==> src/rtl/gate_label_ctl.sv <==
// gate_label_ctl
// Wire-label controller for the garbled-circuit evaluator. Accepts one command
// per transaction (FETCH2, FETCH1, STORE), moves labels to and from an
// external label memory over a req/ack port and combines operands per gate
// type with point-and-permute pointer extraction. A single-entry forwarding
// register lets a fetch of the most recently stored wire bypass the memory.
//
// Ports
//   clk, rst                 clock, synchronous active-high reset
//   cmd_valid / cmd_ready    command handshake (accept on both high)
//   cmd_op, gate_type        operation and gate kind
//   id_a, id_b, store_label  operand IDs and label to store
//   done                     one-cycle completion pulse
//   label_out, ctxt_point    result label and ciphertext-row pointer
//   fwd_hit                  with done: an operand came from the forward register
//   mem_req/we/addr/wdata    memory request, held until mem_ack
//   mem_ack, mem_rdata       one-cycle acknowledge with read data
module gate_label_ctl #(
  parameter int LABEL_W = 128,
  parameter int ID_W    = 13,
  parameter int FWD_EN  = 1
) (
  input  logic               clk,
  input  logic               rst,
  input  logic               cmd_valid,
  output logic               cmd_ready,
  input  logic [1:0]         cmd_op,
  input  logic [1:0]         gate_type,
  input  logic [ID_W-1:0]    id_a,
  input  logic [ID_W-1:0]    id_b,
  input  logic [LABEL_W-1:0] store_label,
  output logic               done,
  output logic [LABEL_W-1:0] label_out,
  output logic [1:0]         ctxt_point,
  output logic               fwd_hit,
  output logic               mem_req,
  output logic               mem_we,
  output logic [ID_W-1:0]    mem_addr,
  output logic [LABEL_W-1:0] mem_wdata,
  input  logic               mem_ack,
  input  logic [LABEL_W-1:0] mem_rdata
);

  localparam logic [1:0] OP_FETCH2 = 2'd0;
  localparam logic [1:0] OP_STORE  = 2'd2;

  typedef enum logic [2:0] {IDLE, OP_A, OP_B, WR, FIN} state_t;

  state_t             state;
  logic               two_q;      // two-operand gate (FETCH2 with AND/XOR)
  logic               and_q;      // gate is AND (free-XOR AND label masking)
  logic               store_q;
  logic [ID_W-1:0]    id_a_q;
  logic [ID_W-1:0]    id_b_q;
  logic [LABEL_W-1:0] st_q;
  logic [LABEL_W-1:0] a_q;
  logic [LABEL_W-1:0] b_q;
  logic               hit_q;
  logic               fwd_valid;
  logic [ID_W-1:0]    fwd_id;
  logic [LABEL_W-1:0] fwd_label;

  assign cmd_ready = (state == IDLE) && !rst;

  function automatic logic fwd_match(input logic vld, input logic [ID_W-1:0] fid,
                                     input logic [ID_W-1:0] id);
    return (FWD_EN != 0) && vld && (fid == id);
  endfunction

  // AND clears the LSB so the pointer bit of the combined label is not leaked.
  function automatic logic [LABEL_W-1:0] res_label(input logic two, input logic is_and,
                                                   input logic [LABEL_W-1:0] a,
                                                   input logic [LABEL_W-1:0] b);
    logic [LABEL_W-1:0] x;
    x = a ^ b;
    if (!two)       return a;
    else if (is_and) return {x[LABEL_W-1:1], 1'b0};
    else            return x;
  endfunction

  function automatic logic [1:0] res_point(input logic two, input logic [LABEL_W-1:0] a,
                                           input logic [LABEL_W-1:0] b);
    return two ? {a[0], b[0]} : {a[0], 1'b0};
  endfunction

  always_ff @(posedge clk) begin
    if (rst) begin
      state      <= IDLE;
      done       <= 1'b0;
      label_out  <= '0;
      ctxt_point <= '0;
      fwd_hit    <= 1'b0;
      mem_req    <= 1'b0;
      mem_we     <= 1'b0;
      mem_addr   <= '0;
      mem_wdata  <= '0;
      fwd_valid  <= 1'b0;
      hit_q      <= 1'b0;
    end else begin
      done <= 1'b0;
      case (state)
        IDLE: begin
          if (cmd_valid) begin
            id_a_q  <= id_a;
            id_b_q  <= id_b;
            st_q    <= store_label;
            and_q   <= (gate_type == 2'd0);
            two_q   <= (cmd_op == OP_FETCH2) && !gate_type[1];
            store_q <= (cmd_op == OP_STORE);
            hit_q   <= 1'b0;
            if (cmd_op == OP_STORE) begin
              state     <= WR;
              mem_req   <= 1'b1;
              mem_we    <= 1'b1;
              mem_addr  <= id_a;
              mem_wdata <= store_label;
              fwd_valid <= 1'b1;
              fwd_id    <= id_a;
              fwd_label <= store_label;
            end else begin
              state <= OP_A;
              // A forward hit resolves in-state without touching memory.
              if (!fwd_match(fwd_valid, fwd_id, id_a)) begin
                mem_req  <= 1'b1;
                mem_we   <= 1'b0;
                mem_addr <= id_a;
              end
            end
          end
        end
        OP_A: begin
          if (fwd_match(fwd_valid, fwd_id, id_a_q) || (mem_req && mem_ack)) begin
            if (fwd_match(fwd_valid, fwd_id, id_a_q)) begin
              a_q   <= fwd_label;
              hit_q <= 1'b1;
            end else begin
              a_q <= mem_rdata;
            end
            // Second read is issued on the capture edge so FETCH2 needs no gap.
            if (two_q) begin
              state <= OP_B;
              if (fwd_match(fwd_valid, fwd_id, id_b_q)) begin
                mem_req <= 1'b0;
              end else begin
                mem_req  <= 1'b1;
                mem_we   <= 1'b0;
                mem_addr <= id_b_q;
              end
            end else begin
              state   <= FIN;
              mem_req <= 1'b0;
            end
          end
        end
        OP_B: begin
          if (fwd_match(fwd_valid, fwd_id, id_b_q)) begin
            b_q   <= fwd_label;
            hit_q <= 1'b1;
            state <= FIN;
          end else if (mem_req && mem_ack) begin
            b_q     <= mem_rdata;
            mem_req <= 1'b0;
            state   <= FIN;
          end
        end
        WR: begin
          if (mem_req && mem_ack) begin
            mem_req <= 1'b0;
            state   <= FIN;
          end
        end
        FIN: begin
          done  <= 1'b1;
          state <= IDLE;
          if (store_q) begin
            label_out <= st_q;
            fwd_hit   <= 1'b0;
          end else begin
            label_out  <= res_label(two_q, and_q, a_q, b_q);
            ctxt_point <= res_point(two_q, a_q, b_q);
            fwd_hit    <= hit_q;
          end
        end
        default: state <= IDLE;
      endcase
    end
  end

endmodule

==> config.mk <==
export PLATFORM = asap7
export DESIGN_NAME = gate_label_ctl
export DESIGN_NICKNAME = d
export VERILOG_FILES = /design/src/rtl/gate_label_ctl.sv
export SDC_FILE = /design/constraint.sdc
export NUM_CORES = 1
export LEC_CHECK = 0
export ABC_AREA = 0
export ABC_CLOCK_PERIOD_IN_PS = 1070
export BUFFER_PORTS_ARGS = -buffer_cell BUFx2_ASAP7_75t_R
export CORE_ASPECT_RATIO = 1.4
export CORE_MARGIN = 3
export CORE_UTILIZATION = 40
export CORNER = WC
export CTS_BUF_LIST = BUFx16f_ASAP7_75t_R
export CTS_CLUSTER_DIAMETER = 25
export DETAILED_ROUTE_END_ITERATION = 6
export GPL_ROUTABILITY_DRIVEN = 0
export PLACE_DENSITY = 0.64
export SETUP_SLACK_MARGIN = 20.0
export SKIP_LAST_GASP = 1
export SLEW_MARGIN = 20
export SYNTH_ARGS = -nofsm -noshare
export SYNTH_HDL_FRONTEND = slang
export SYNTH_SLANG_ARGS = --single-unit
==> constraint.sdc <==
# times in ps, capacitances in fF
create_clock -name clk -period 1070 [get_ports clk]
set_input_delay 160.5 -clock clk [delete_from_list [all_inputs] [get_ports clk]]
set_output_delay 160.5 -clock clk [all_outputs]
set_load 0.5 [all_outputs]
### Yosys cells after proc, flatten, opt, wreduce, memory -nomap -nowiden

Cells that the tools add are included.
W data, S select, Z words.

* order comparisons: 0
* mux-type cells: 44
* reductions and logical operators: 26
* $mul: 0
* equality and inequality tests: 16
* shifts and indexed selects: 0
* bitwise logic cells: 3
* add/subtract/negate cells: 0
* divide/modulo/power cells: 0

Operators with widths (number)
* $mux W128: 5
* $xor A128 B128 Y128: 1
* $mux W13: 6
* $eq A13 B13 Y1: 3
* $pmux W13 S2: 1
* $mux W1: 22
* $mux W3: 5
* $ne A2 B2 Y1 const B: 7
* $pmux W3 S4: 1
* $reduce_and A3 Y1: 4
* $reduce_and A5 Y1: 2
* $eq A3 B2 Y1 const B: 2
* $logic_and A1 B1 Y1: 6
* $reduce_and A6 Y1: 1
* $logic_not A2 Y1: 2
* $pmux W1 S4: 1
* $reduce_and A2 Y1: 2
* $reduce_and A4 Y1: 1
* $reduce_bool A2 Y1: 2
* $reduce_bool A4 Y1: 1
* $eq A3 B1 Y1 const B: 1
* $eq A3 B3 Y1 const B: 1
* $logic_not A3 Y1: 1
* $ne A3 B3 Y1 const B: 1
* 8 further kinds: 10

* bits in read-only memories: 0
* memory bits (writable): 0
* bits in registers: 834
* memories: 0
* input port bits: 290
* output and inout bits: 276
* latch bits: 0
* word-level logic and storage cells: 110

### Longest topological paths before layout

Gate-level depths: netlist of run 1.

* word-level depth: 6
* mapped depth: 10
* gate-level depth less buffers: 6

### Worst setup path before layout of run 1

OpenSTA, ideal clock, no wires.

* kind: in2out
* start point: in rst
* end point: out cmd_ready
* slack: 520.8 ps
* arrival: 388.7 ps
* cell stages on the path: 5
* data required time: 909.5 ps
* buffers on the path: 3
* cell sequence: INVx1 -> BUFx2 -> BUFx2 -> BUFx2 -> AND2x2

* longest elaborated chain between the ends: 2

RTL lines
* start, declared: RTL line 24 `input logic rst,`
* $logic_not A1 Y1: RTL line 63 `assign cmd_ready = (state == IDLE) && !rst;`
* $logic_and A1 B1 Y1: RTL line 63
* end, declared: RTL line 26 `output logic cmd_ready,`

No other way between the ends.

### Worst setup path after layout of run 1

* start point: reg fwd_id[12]
* end point: reg a_q[57]

* longest elaborated chain between the ends: 4
* elaborated cells on any way between the ends: 5
* those cells by class: eq/ne: 1; mux: 1; reduce/logical: 3

RTL lines
* start, declared: RTL line 60 `logic [ID_W-1:0] fwd_id;`
* start signal, assigned: RTL line 118 `fwd_id <= id_a;`
* $eq A13 B13 Y1 *: RTL line 67 `return (FWD_EN != 0) && vld && (fid == id);`
* $logic_and A1 B1 Y1 *: RTL line 67
* $logic_or A1 B1 Y1: RTL line 132 `if (fwd_match(fwd_valid, fwd_id, id_a_q) || (mem_req && mem_ack)) begin`
* $reduce_and A3 Y1 (no line)
* end signal, assigned: RTL line 134 `a_q <= fwd_label;`
* end signal, assigned: RTL line 137 `a_q <= mem_rdata;`
* end, declared: RTL line 56 `logic [LABEL_W-1:0] a_q;`

Every way passes the cells marked *; elsewhere a longest branch is shown, timed or not.
A chain may end at the register's enable or synchronous reset.

==> results.yml, run 1 <==
job:
  timing.max_cap.violations: 0
final_layout:
  layout-drive-gt1-share_pct: 31.8
  area.growth.synth_to_final_pct: 5.62
  final_net_count: 5345
  mostFrequentLayoutCell: "DFFHQNx1"
  insertedDiodeCount: 0
  final_cell_mix: "DFFHQNx1 (832), AO21x1 (697), INVx1 (693)"
sta:
  timing.final.hold_violations: 0
  timing.final.max_slew_violations: 0
  final_period_minus_worst_setup_slack_ps: 777
  achievable-frequency_mhz: 1290
  tightestPinTransition_ps: 264
  timing.final.crit_share_pct: 72.6
  relSlewSlack_pct: 17.6
  rsz0062_at_grt: "false"
  setup-violations-final: 0
  fin_tns_setup_ps: 0
  timing.clock.skew_ps: 15.3
  final_critical_path_setup_slack_ps: 293
power:
  power_frac_clock_pct: 19.7
  p_leak_nw: 7910
  power_switching_uw: 808
  swShare_pct: 30.2
  worst_ir_drop_vdd_mv: 2.78
  power.share.sequential_pct: 47.4
  power_per_cell_area_nw_per_um2: 4260
  internal_power_mw: 1.86
  p_comb_share_pct: 32.9
setup_path:
  slowest_stage: "NAND2x1"
  critical_path_buf_inv_count: 1
  max_stage_delay_ps: 122
  worst_ep_arrival_time_ps: 872
  worst_path_dominant_cell_family: "simple AND/OR/NAND/NOR gates"
  r2r.worst_path.cells: 7
  cp_num_cells: 7
  worst_ep_required_time_ps: 1166
  path_max_fanout: 59
  worstSetupPathType: "reg -> reg"
  timing.critical_path.cells: "XNOR2x2 > AND4x1 > AND5x2 > AO21x2 > NAND2x1 > BUFx6f > OA21x2"
  crit_end_element: "flip-flop"
  critPathLaunchType: "flip-flop"
detailed_routing:
  post_drt_wl_per_cell_um: 3.18
  ant_nets: 0
  post_drt_via_cell_ratio: 7.97
  post-route-drc-count: 0
  vias: 43900
  detail_route.iter0.violations: 926
  wl_mm: 17.5
  drt-pass1-iter-count: 5
die:
  top_level_ports: 566
  die_y_um: 51.6
  floorplan.initialDensity_pct: 40.5
  placement_rows: 167
  die_extent_in_x_um: 38.6
  die-area_um2: 1990
  core_area_um2: 1470
synthesis:
  post_synth.cell_area_avg_um2: 0.118
  post_synth_instance_area_um2: 593
  synth.yosys.warnings: 1
  ys_seq_elements: 834
  syn_nets: 5302
  syn-instance-count: 5012
  ys_seq_area_share_pct: 41.0
  post_synth_num_cell_types: 39
place:
  port_buffers: 565
  dp_hpwl_mm: 11.9
  place_worst_setup_slack_ps: 289
clock_tree:
  buffer_cell_driving_the_clock_tree_root: "BUFx16f"
  clock_tree_from_tritoncts: "done"
  clock_path_buffers: 3
  path_clk_slew_ps: 27
  clk_sink_count: 834
  cts.htree.levels: 2
  postCtsSetupBuffers: 0
  hold_buffers: 0
  cts_inserted_buffers: 46
  post_cts.resized_instances: 0
  clk-insertion-delay-late_ps: 123
global_route:
  groute.layer.m4.usage_pct: 4.91
  m2_usage_pct: 22.1
  grt_pass1_wl_mm: 24.8
  largest_net_degree_at_the_start_of_global_routing: 87
  top_usage_layer: "M2"
  grtUsageTotal_pct: 10.0
  grt_pass1_vias: 38500
  globalRouteOverflowTotal: 0
  grtUsagem3_pct: 19.6
min_path:
  holdPathStages: 2
  worst_hold_path_type: "in -> reg"
outcome:
  status: "complete, no violations"
==> kinds of logic after synthesis <==
kind of cell              after synthesis  share of synthesized area, %
AOI/OAI and AO/OA                    1389                          23.3
xor gates and xnor gates               34                         0.921
DFF                                   834                          41.0
buffers and inverters                1352                          13.7
and+or+nand+nor                      1403                          21.2
==> worst register-to-register path: stages, from the launching register on <==
cell,delay [ps]
DFFHQNx1,109
XNOR2x2,70
AND4x1,30
AND5x2,81
AO21x2,117
NAND2x1,128
BUFx6f,89
OA21x2,125
==> through the flow <==
stage                     cells  utilization (%)  power (mW)  hold slack (ps)  cell area [um2]
after floorplan            5012                -        2.05             74.0              593
after global placement     5409             41.2        2.15             80.7              604
after detailed placement   5413             41.2        2.16             80.3              604
after CTS                  5498             42.5        2.67             53.1              623
after global routing       5510             42.8        2.76             59.7              627
final                      5510             42.8        2.67             68.3              627
==> cells in the mapped netlist (all sizes together) <==
| library cell | number | area [um2] |
|---|---|---|
| OR3 | 261 | 22.8 |
| AOI221 | 1 | 0.204 |
| AND3 | 391 | 34.2 |
| INV | 690 | 30.2 |
| OAI21 | 5 | 0.583 |
| AO21 | 698 | 61.1 |
| OA221 | 13 | 3.03 |
| AND2 | 163 | 14.3 |
| XNOR2 | 17 | 2.73 |
| OR4 | 146 | 14.9 |
| NAND2 | 141 | 12.4 |
| AOI211 | 2 | 0.350 |
| AOI22 | 1 | 0.146 |
| AO32 | 3 | 0.350 |
| OA31 | 1 | 0.219 |
| XOR2 | 17 | 2.74 |
| OA222 | 1 | 0.175 |
| AOI21 | 5 | 0.583 |
| DFFHQN | 834 | 243 |
| OA33 | 1 | 0.146 |
| OA21 | 390 | 39.8 |
| OR2 | 6 | 0.525 |
| AND5 | 1 | 0.292 |
| AO22 | 3 | 0.394 |
| AND4 | 11 | 1.14 |
| BUF | 662 | 50.9 |
| NOR3 | 2 | 0.321 |
| OA211 | 262 | 30.6 |
| AO221 | 3 | 0.437 |
| NOR2 | 281 | 24.6 |
==> worst paths after layout <==
kind	from	to	slack, ps
worst min register to register	and_q	and_q	82
worst max register to register	fwd_id[12]	a_q[57]	293
worst min-delay path	id_b[12]	id_b_q[12]	68
worst max-delay path	fwd_id[12]	a_q[57]	293
==> power by group through the flow <==
| stage | Clock (mW) | Sequential, mW | Combinational, mW |
|---|---|---|---|
| after floorplan | 0 | 1.27 | 0.773 |
| after global placement | 0 | 1.29 | 0.861 |
| after detailed placement | 0 | 1.29 | 0.867 |
| after CTS | 0.530 | 1.27 | 0.871 |
| after global routing | 0.551 | 1.28 | 0.924 |
| final | 0.526 | 1.27 | 0.879 |
==> per-layer routing <==
layer	vias to the layer above	wire, um
M4	394	2490
M7	-	3
M6	2	0
M5	4	660
M1	16500	-
M3	2964	7990
M2	24100	6380
==> area by class of cell <==
| type | instances | area [um2] |
|---|---|---|
| well taps | 418 | 12.2 |
| inverters | 690 | 30.3 |
| clock inverters | 37 | 3.62 |
| flip-flops and latches | 834 | 243 |
| clock buffers | 48 | 15.4 |
| fillers | 7421 | 839 |
| repair buffers | 657 | 52.9 |
| multi-input cells | 2826 | 269 |
==> flip-flops by register name, summed over array words and instances (netlist names), 2 cells and up <==
| name | cells |
|---|---|
| a_q | 128 |
| b_q | 128 |
| ctxt_point | 2 |
| fwd_id | 13 |
| fwd_label | 128 |
| id_a_q | 13 |
| id_b_q | 13 |
| label_out | 128 |
| mem_addr | 13 |
| mem_wdata | 128 |
| st_q | 128 |
| state | 3 |
Power figures use the tool's default switching activity.
==> inputs of run 2 (changes only) <==
- ABC_CLOCK_PERIOD_IN_PS: 1070 -> 730
- clock period: 1070 -> 730 ps (I/O delays scaled with it)
==> results.yml, run 2 (synthesis gave the netlist of run 1 again) <==
sta:
  timing.final.max_slew_violations: 0
  tightestPinTransition_ps: 273
  relSlewSlack_pct: 14.6
  timing.final.crit_share_pct: 87.1
  timing.final.hold_violations: 0
  timing.clock.skew_ps: 14.3
  final_period_minus_worst_setup_slack_ps: 636
  rsz0062_at_grt: "false"
  setup-violations-final: 0
  fin_tns_setup_ps: 0
  achievable-frequency_mhz: 1570
global_route:
  grt_pass1_wl_mm: 24.7
  largest_net_degree_at_the_start_of_global_routing: 99
  grt_pass1_vias: 38200
  grtUsageTotal_pct: 10.1
  globalRouteOverflowTotal: 0
clock_tree:
  cts_inserted_buffers: 47
  clk-insertion-delay-late_ps: 122
  clock_path_buffers: 3
  clk_sink_count: 834
  cts.htree.levels: 2
  buffer_cell_driving_the_clock_tree_root: "BUFx16f"
  post_cts.resized_instances: 0
  hold_buffers: 0
  path_clk_slew_ps: 24
  postCtsSetupBuffers: 0
  clock_tree_from_tritoncts: "done"
setup_path:
  crit_end_element: "flip-flop"
  path_max_fanout: 37
  timing.reg2reg.setup_slack_ps: 94
  r2r-start: "fwd_id[5]"
  critPathLaunchType: "flip-flop"
  worstReg2RegEnd: "b_q[9]"
  worstSetupPathType: "reg -> reg"
  r2r.worst_path.cells: 8
  worst_ep_required_time_ps: 836
  worst_ep_arrival_time_ps: 743
place:
  dp_hpwl_mm: 12.2
  port_buffers: 565
  placed_cells_incl_taps: 5455
  postPlaceCellArea_um2: 608
final_layout:
  final_util_pct: 43.1
  final_cell_mix: "DFFHQNx1 (832), AO21x1 (697), INVx1 (695)"
  layoutNonFillerInstCount: 5550
  mostFrequentLayoutCell: "DFFHQNx1"
  area.growth.synth_to_final_pct: 6.37
  final_net_count: 5386
  layout-drive-gt1-share_pct: 32.2
  fill_cells: 7356
  post-route-cell-area_um2: 631
  insertedDiodeCount: 0
min_path:
  worstHoldEndpoint: "id_b_q[12]"
  holdPathStages: 2
  hold_path.startpoint: "id_b[12]"
  worst_hold_path_type: "in -> reg"
die:
  placement_rows: 167
  top_level_ports: 566
  die-area_um2: 1990
  core_area_um2: 1470
  die_y_um: 51.6
  die_extent_in_x_um: 38.6
  floorplan.initialDensity_pct: 40.5
detailed_routing:
  drt-pass1-iter-count: 4
  post-route-drc-count: 0
  post_drt_wl_per_cell_um: 3.17
  ant_nets: 0
  post_drt_via_cell_ratio: 7.91
  vias: 43900
  wl_mm: 17.6
  detail_route.iter0.violations: 878
outcome:
  status: "complete, no violations"
power:
  power_switching_mw: 1.19
  power_frac_clock_pct: 20.5
  design_power_total_mw: 3.96
  p_leak_nw: 8000
  power_per_cell_area_nw_per_um2: 6270
  worst_ir_drop_vdd_mv: 3.66
  p_comb_share_pct: 32.7
  swShare_pct: 29.9
  power.share.sequential_pct: 46.8
  internal_power_mw: 2.77
job:
  timing.max_cap.violations: 0
run 2: area by class of cell:
cell class	instances	area (um2)	area share, %
Inverter	690	30.3	4.80
Timing Repair Buffer	697	55.9	8.85
Clock inverter	30	2.87	0.455
Multi-Input combinational cell	2826	269	42.6
Sequential cell	834	243	38.5
Tap cell	418	12.2	1.93
Clock buffer	55	17.6	2.80
run 2: metrics by stage:
step,setup slack [ps],hold slack (ps)
finish,93.9,20.2
global route,85.0,8.63
CTS,100,1.88
detailed placement,107,78.5
global placement,111,76.9
floorplan,232,74.0
run 2: critical path, cell delays in order, from the launching register on:
cell      delay, ps
DFFHQNx1        104
XOR2x2           55
OR4x1            70
OR3x1            60
BUFx6f           53
BUFx2           100
OA21x2           60
OR4x1            60
OA21x2           30
run 2: power by group through the flow:
stage / clock (mW) / combinational (mW) / sequential, mW
floorplan: 0 / 1.13 / 1.87
global placement: 0 / 1.27 / 1.89
detailed placement: 0 / 1.28 / 1.89
CTS: 0.819 / 1.28 / 1.86
global route: 0.852 / 1.36 / 1.87
finish: 0.812 / 1.29 / 1.85
run 2: worst max path at each step:
stage | endpoint | from | slack, ps | depth (start not counted)
floorplan | b_q[100] | fwd_id[1] | 232 | 8
global placement | b_q[18] | fwd_id[1] | 111 | 7
detailed placement | b_q[120] | fwd_id[1] | 107 | 7
CTS | b_q[24] | fwd_id[5] | 100 | 7
global route | b_q[22] | fwd_id[5] | 85 | 8
finish | b_q[9] | fwd_id[5] | 94 | 8
run 2: routing by layer:
layer  part of all wire, %  vias to the layer above  routed length [um]  GRT usage, %
M1                       -                    16600                   -             -
M2                      36                    23900                6260          21.6
M3                      46                     3004                8060          19.8
M4                      15                      397                2600          5.45
M5                     3.7                        2                 647          2.35
M6                       0                        0                   0             0
M7                       0                        -                   0             0
==> inputs of run 3 (changes only) <==
--- a/config.mk
+++ b/config.mk
@@ -13,10 +13,10 @@
 export CORE_UTILIZATION = 40
 export CORNER = WC
-export CTS_BUF_LIST = BUFx16f_ASAP7_75t_R
+export CTS_BUF_LIST = BUFx4_ASAP7_75t_R
 export CTS_CLUSTER_DIAMETER = 25
 export DETAILED_ROUTE_END_ITERATION = 6
 export GPL_ROUTABILITY_DRIVEN = 0
 export PLACE_DENSITY = 0.64
-export SETUP_SLACK_MARGIN = 20.0
+export SETUP_SLACK_MARGIN = 10.0
 export SKIP_LAST_GASP = 1
 export SLEW_MARGIN = 20
==> constraint.sdc (replaced) <==
# times in ps, capacitances in fF
create_clock -name clk -period 730 [get_ports clk]
set_input_delay 109.5 -clock clk [delete_from_list [all_inputs] [get_ports clk]]
set_output_delay 109.5 -clock clk [all_outputs]
set_load 10 [all_outputs]
==> results.yml, run 3 (synthesis gave the netlist of run 1 again) <==
outcome:
  status: "complete, no violations"
final_layout:
  layoutNonFillerInstCount: 6554
  final_cell_mix: "BUFx2 (1457), DFFHQNx1 (832), AO21x1 (697)"
  area.growth.synth_to_final_pct: 17.4
  final_net_count: 6326
  layout-drive-gt1-share_pct: 43.4
  mostFrequentLayoutCell: "BUFx2"
  insertedDiodeCount: 0
detailed_routing:
  detail_route.iter0.violations: 887
  vias: 49000
  post-route-drc-count: 0
  detail_route.wirelength.m2_mm: 6.45
  drt-pass1-iter-count: 4
  wl_mm: 18.8
  m3_length_mm: 8.82
  m4WireLength_mm: 2.72
  post_drt_wl_per_cell_um: 2.87
  ant_nets: 0
  post_drt_via_cell_ratio: 7.48
sta:
  tightestPinTransition_ps: 248
  rsz0062_at_grt: "false"
  timing.final.crit_share_pct: 89.0
  final_critical_path_setup_slack_ps: 80.3
  timing.final.hold_violations: 0
  final_period_minus_worst_setup_slack_ps: 650
  relSlewSlack_pct: 22.4
  achievable-frequency_mhz: 1540
  timing.clock.skew_ps: 19.7
  fin_tns_setup_ps: 0
  timing.final.max_slew_violations: 0
  setup-violations-final: 0
clock_tree:
  post_cts.resized_instances: 0
  clk_sink_count: 834
  hold_buffers: 737
  buffer_cell_driving_the_clock_tree_root: "BUFx4"
  clock_tree_from_tritoncts: "done"
  clk-insertion-delay-late_ps: 198
  clock_path_buffers: 3
  cts.htree.levels: 4
  cts_inserted_buffers: 147
  path_clk_slew_ps: 30
  postCtsSetupBuffers: 0
setup_path:
  crit_end_element: "output port"
  worstSetupPathType: "reg -> out"
  critical_path_most_common_cell: "BUFx2"
  critPathLaunchType: "flip-flop"
  timing.critical_path.cells: "BUFx2 > AND3x1 > AND2x2 > BUFx2"
  worst_ep_required_time_ps: 621
  worst_ep_arrival_time_ps: 540
  slowest_stage: "DFFHQNx1"
  path_max_fanout: 9
  max_stage_delay_ps: 98
die:
  core_area_um2: 1470
  top_level_ports: 566
  die-area_um2: 1990
  die_y_um: 51.6
  placement_rows: 167
  die_extent_in_x_um: 38.6
  floorplan.initialDensity_pct: 40.5
place:
  placed_cells_incl_taps: 5455
  dp_hpwl_mm: 12.3
  port_buffers: 565
  place_worst_setup_slack_ps: 108
global_route:
  grt_pass1_vias: 43400
  grt_pass1_wl_mm: 26.6
  grtUsageTotal_pct: 10.8
  globalRouteOverflowTotal: 0
  largest_net_degree_at_the_start_of_global_routing: 99
power:
  worst_ir_drop_vdd_mv: 2.82
  p_leak_nw: 8790
  power_per_cell_area_nw_per_um2: 6040
job:
  timing.max_cap.violations: 0
min_path:
  worst_hold_path_type: "in -> reg"
run 3: changes by cell type in the layout (fill, tap and decap cells not counted), sizes merged:
cell     previous run  this run
BUF               752      1744
CKINVDC             3         1
INV               717       731
run 3: per-layer routing:
layer	share of wire (%)	global-route usage [%]
M4	14	4.92
M3	47	21.4
M6	0.027	0
M5	4.3	3.20
M2	34	23.0
M7	0	0
run 3: area by class of cell:
class                   count  area, um2
fillers                  7641        769
repair buffers           1537        117
clock inverters            42       3.15
clock buffers             207       21.1
inverters                 690       30.3
multi-input cells        2826        269
well taps                 418       12.2
flip-flops and latches    834        243
run 3: power by group:
| part | internal, mW | switching, mW | total, mW |
|---|---|---|---|
| combinational | 0.764 | 0.769 | 1.54 |
| sequential | 1.67 | 0.182 | 1.85 |
| clock | 0.409 | 0.410 | 0.820 |
run 3: critical path: cells and delay by family, from the launching register on:
kind          cells  cell delay [ps]
simple gates      2              121
buf+inv           2              120
flops             1               98
run 3: final timing paths:
check	from	to	slack (ps)	cells after the start
setup / recovery	state[1]	cmd_ready	80	4
hold / removal	store_label[26]	mem_wdata[26]	29	4
setup reg to reg	fwd_id[1]	b_q[26]	90	7
hold reg to reg	ctxt_point[0]	ctxt_point[0]	89	1
run 3: metrics by stage:
step,total power [mW],cell area [um2],hold WS (ps),util [%]
4_1_cts,4.19,686,0.00602,46.8
6_report,4.21,696,28.6,47.5
3_3_place_gp,3.28,608,76.8,41.5
5_1_grt,4.34,696,0.191,47.5
2_1_floorplan,3.12,593,74.0,-
3_5_place_dp,3.30,608,77.3,41.5
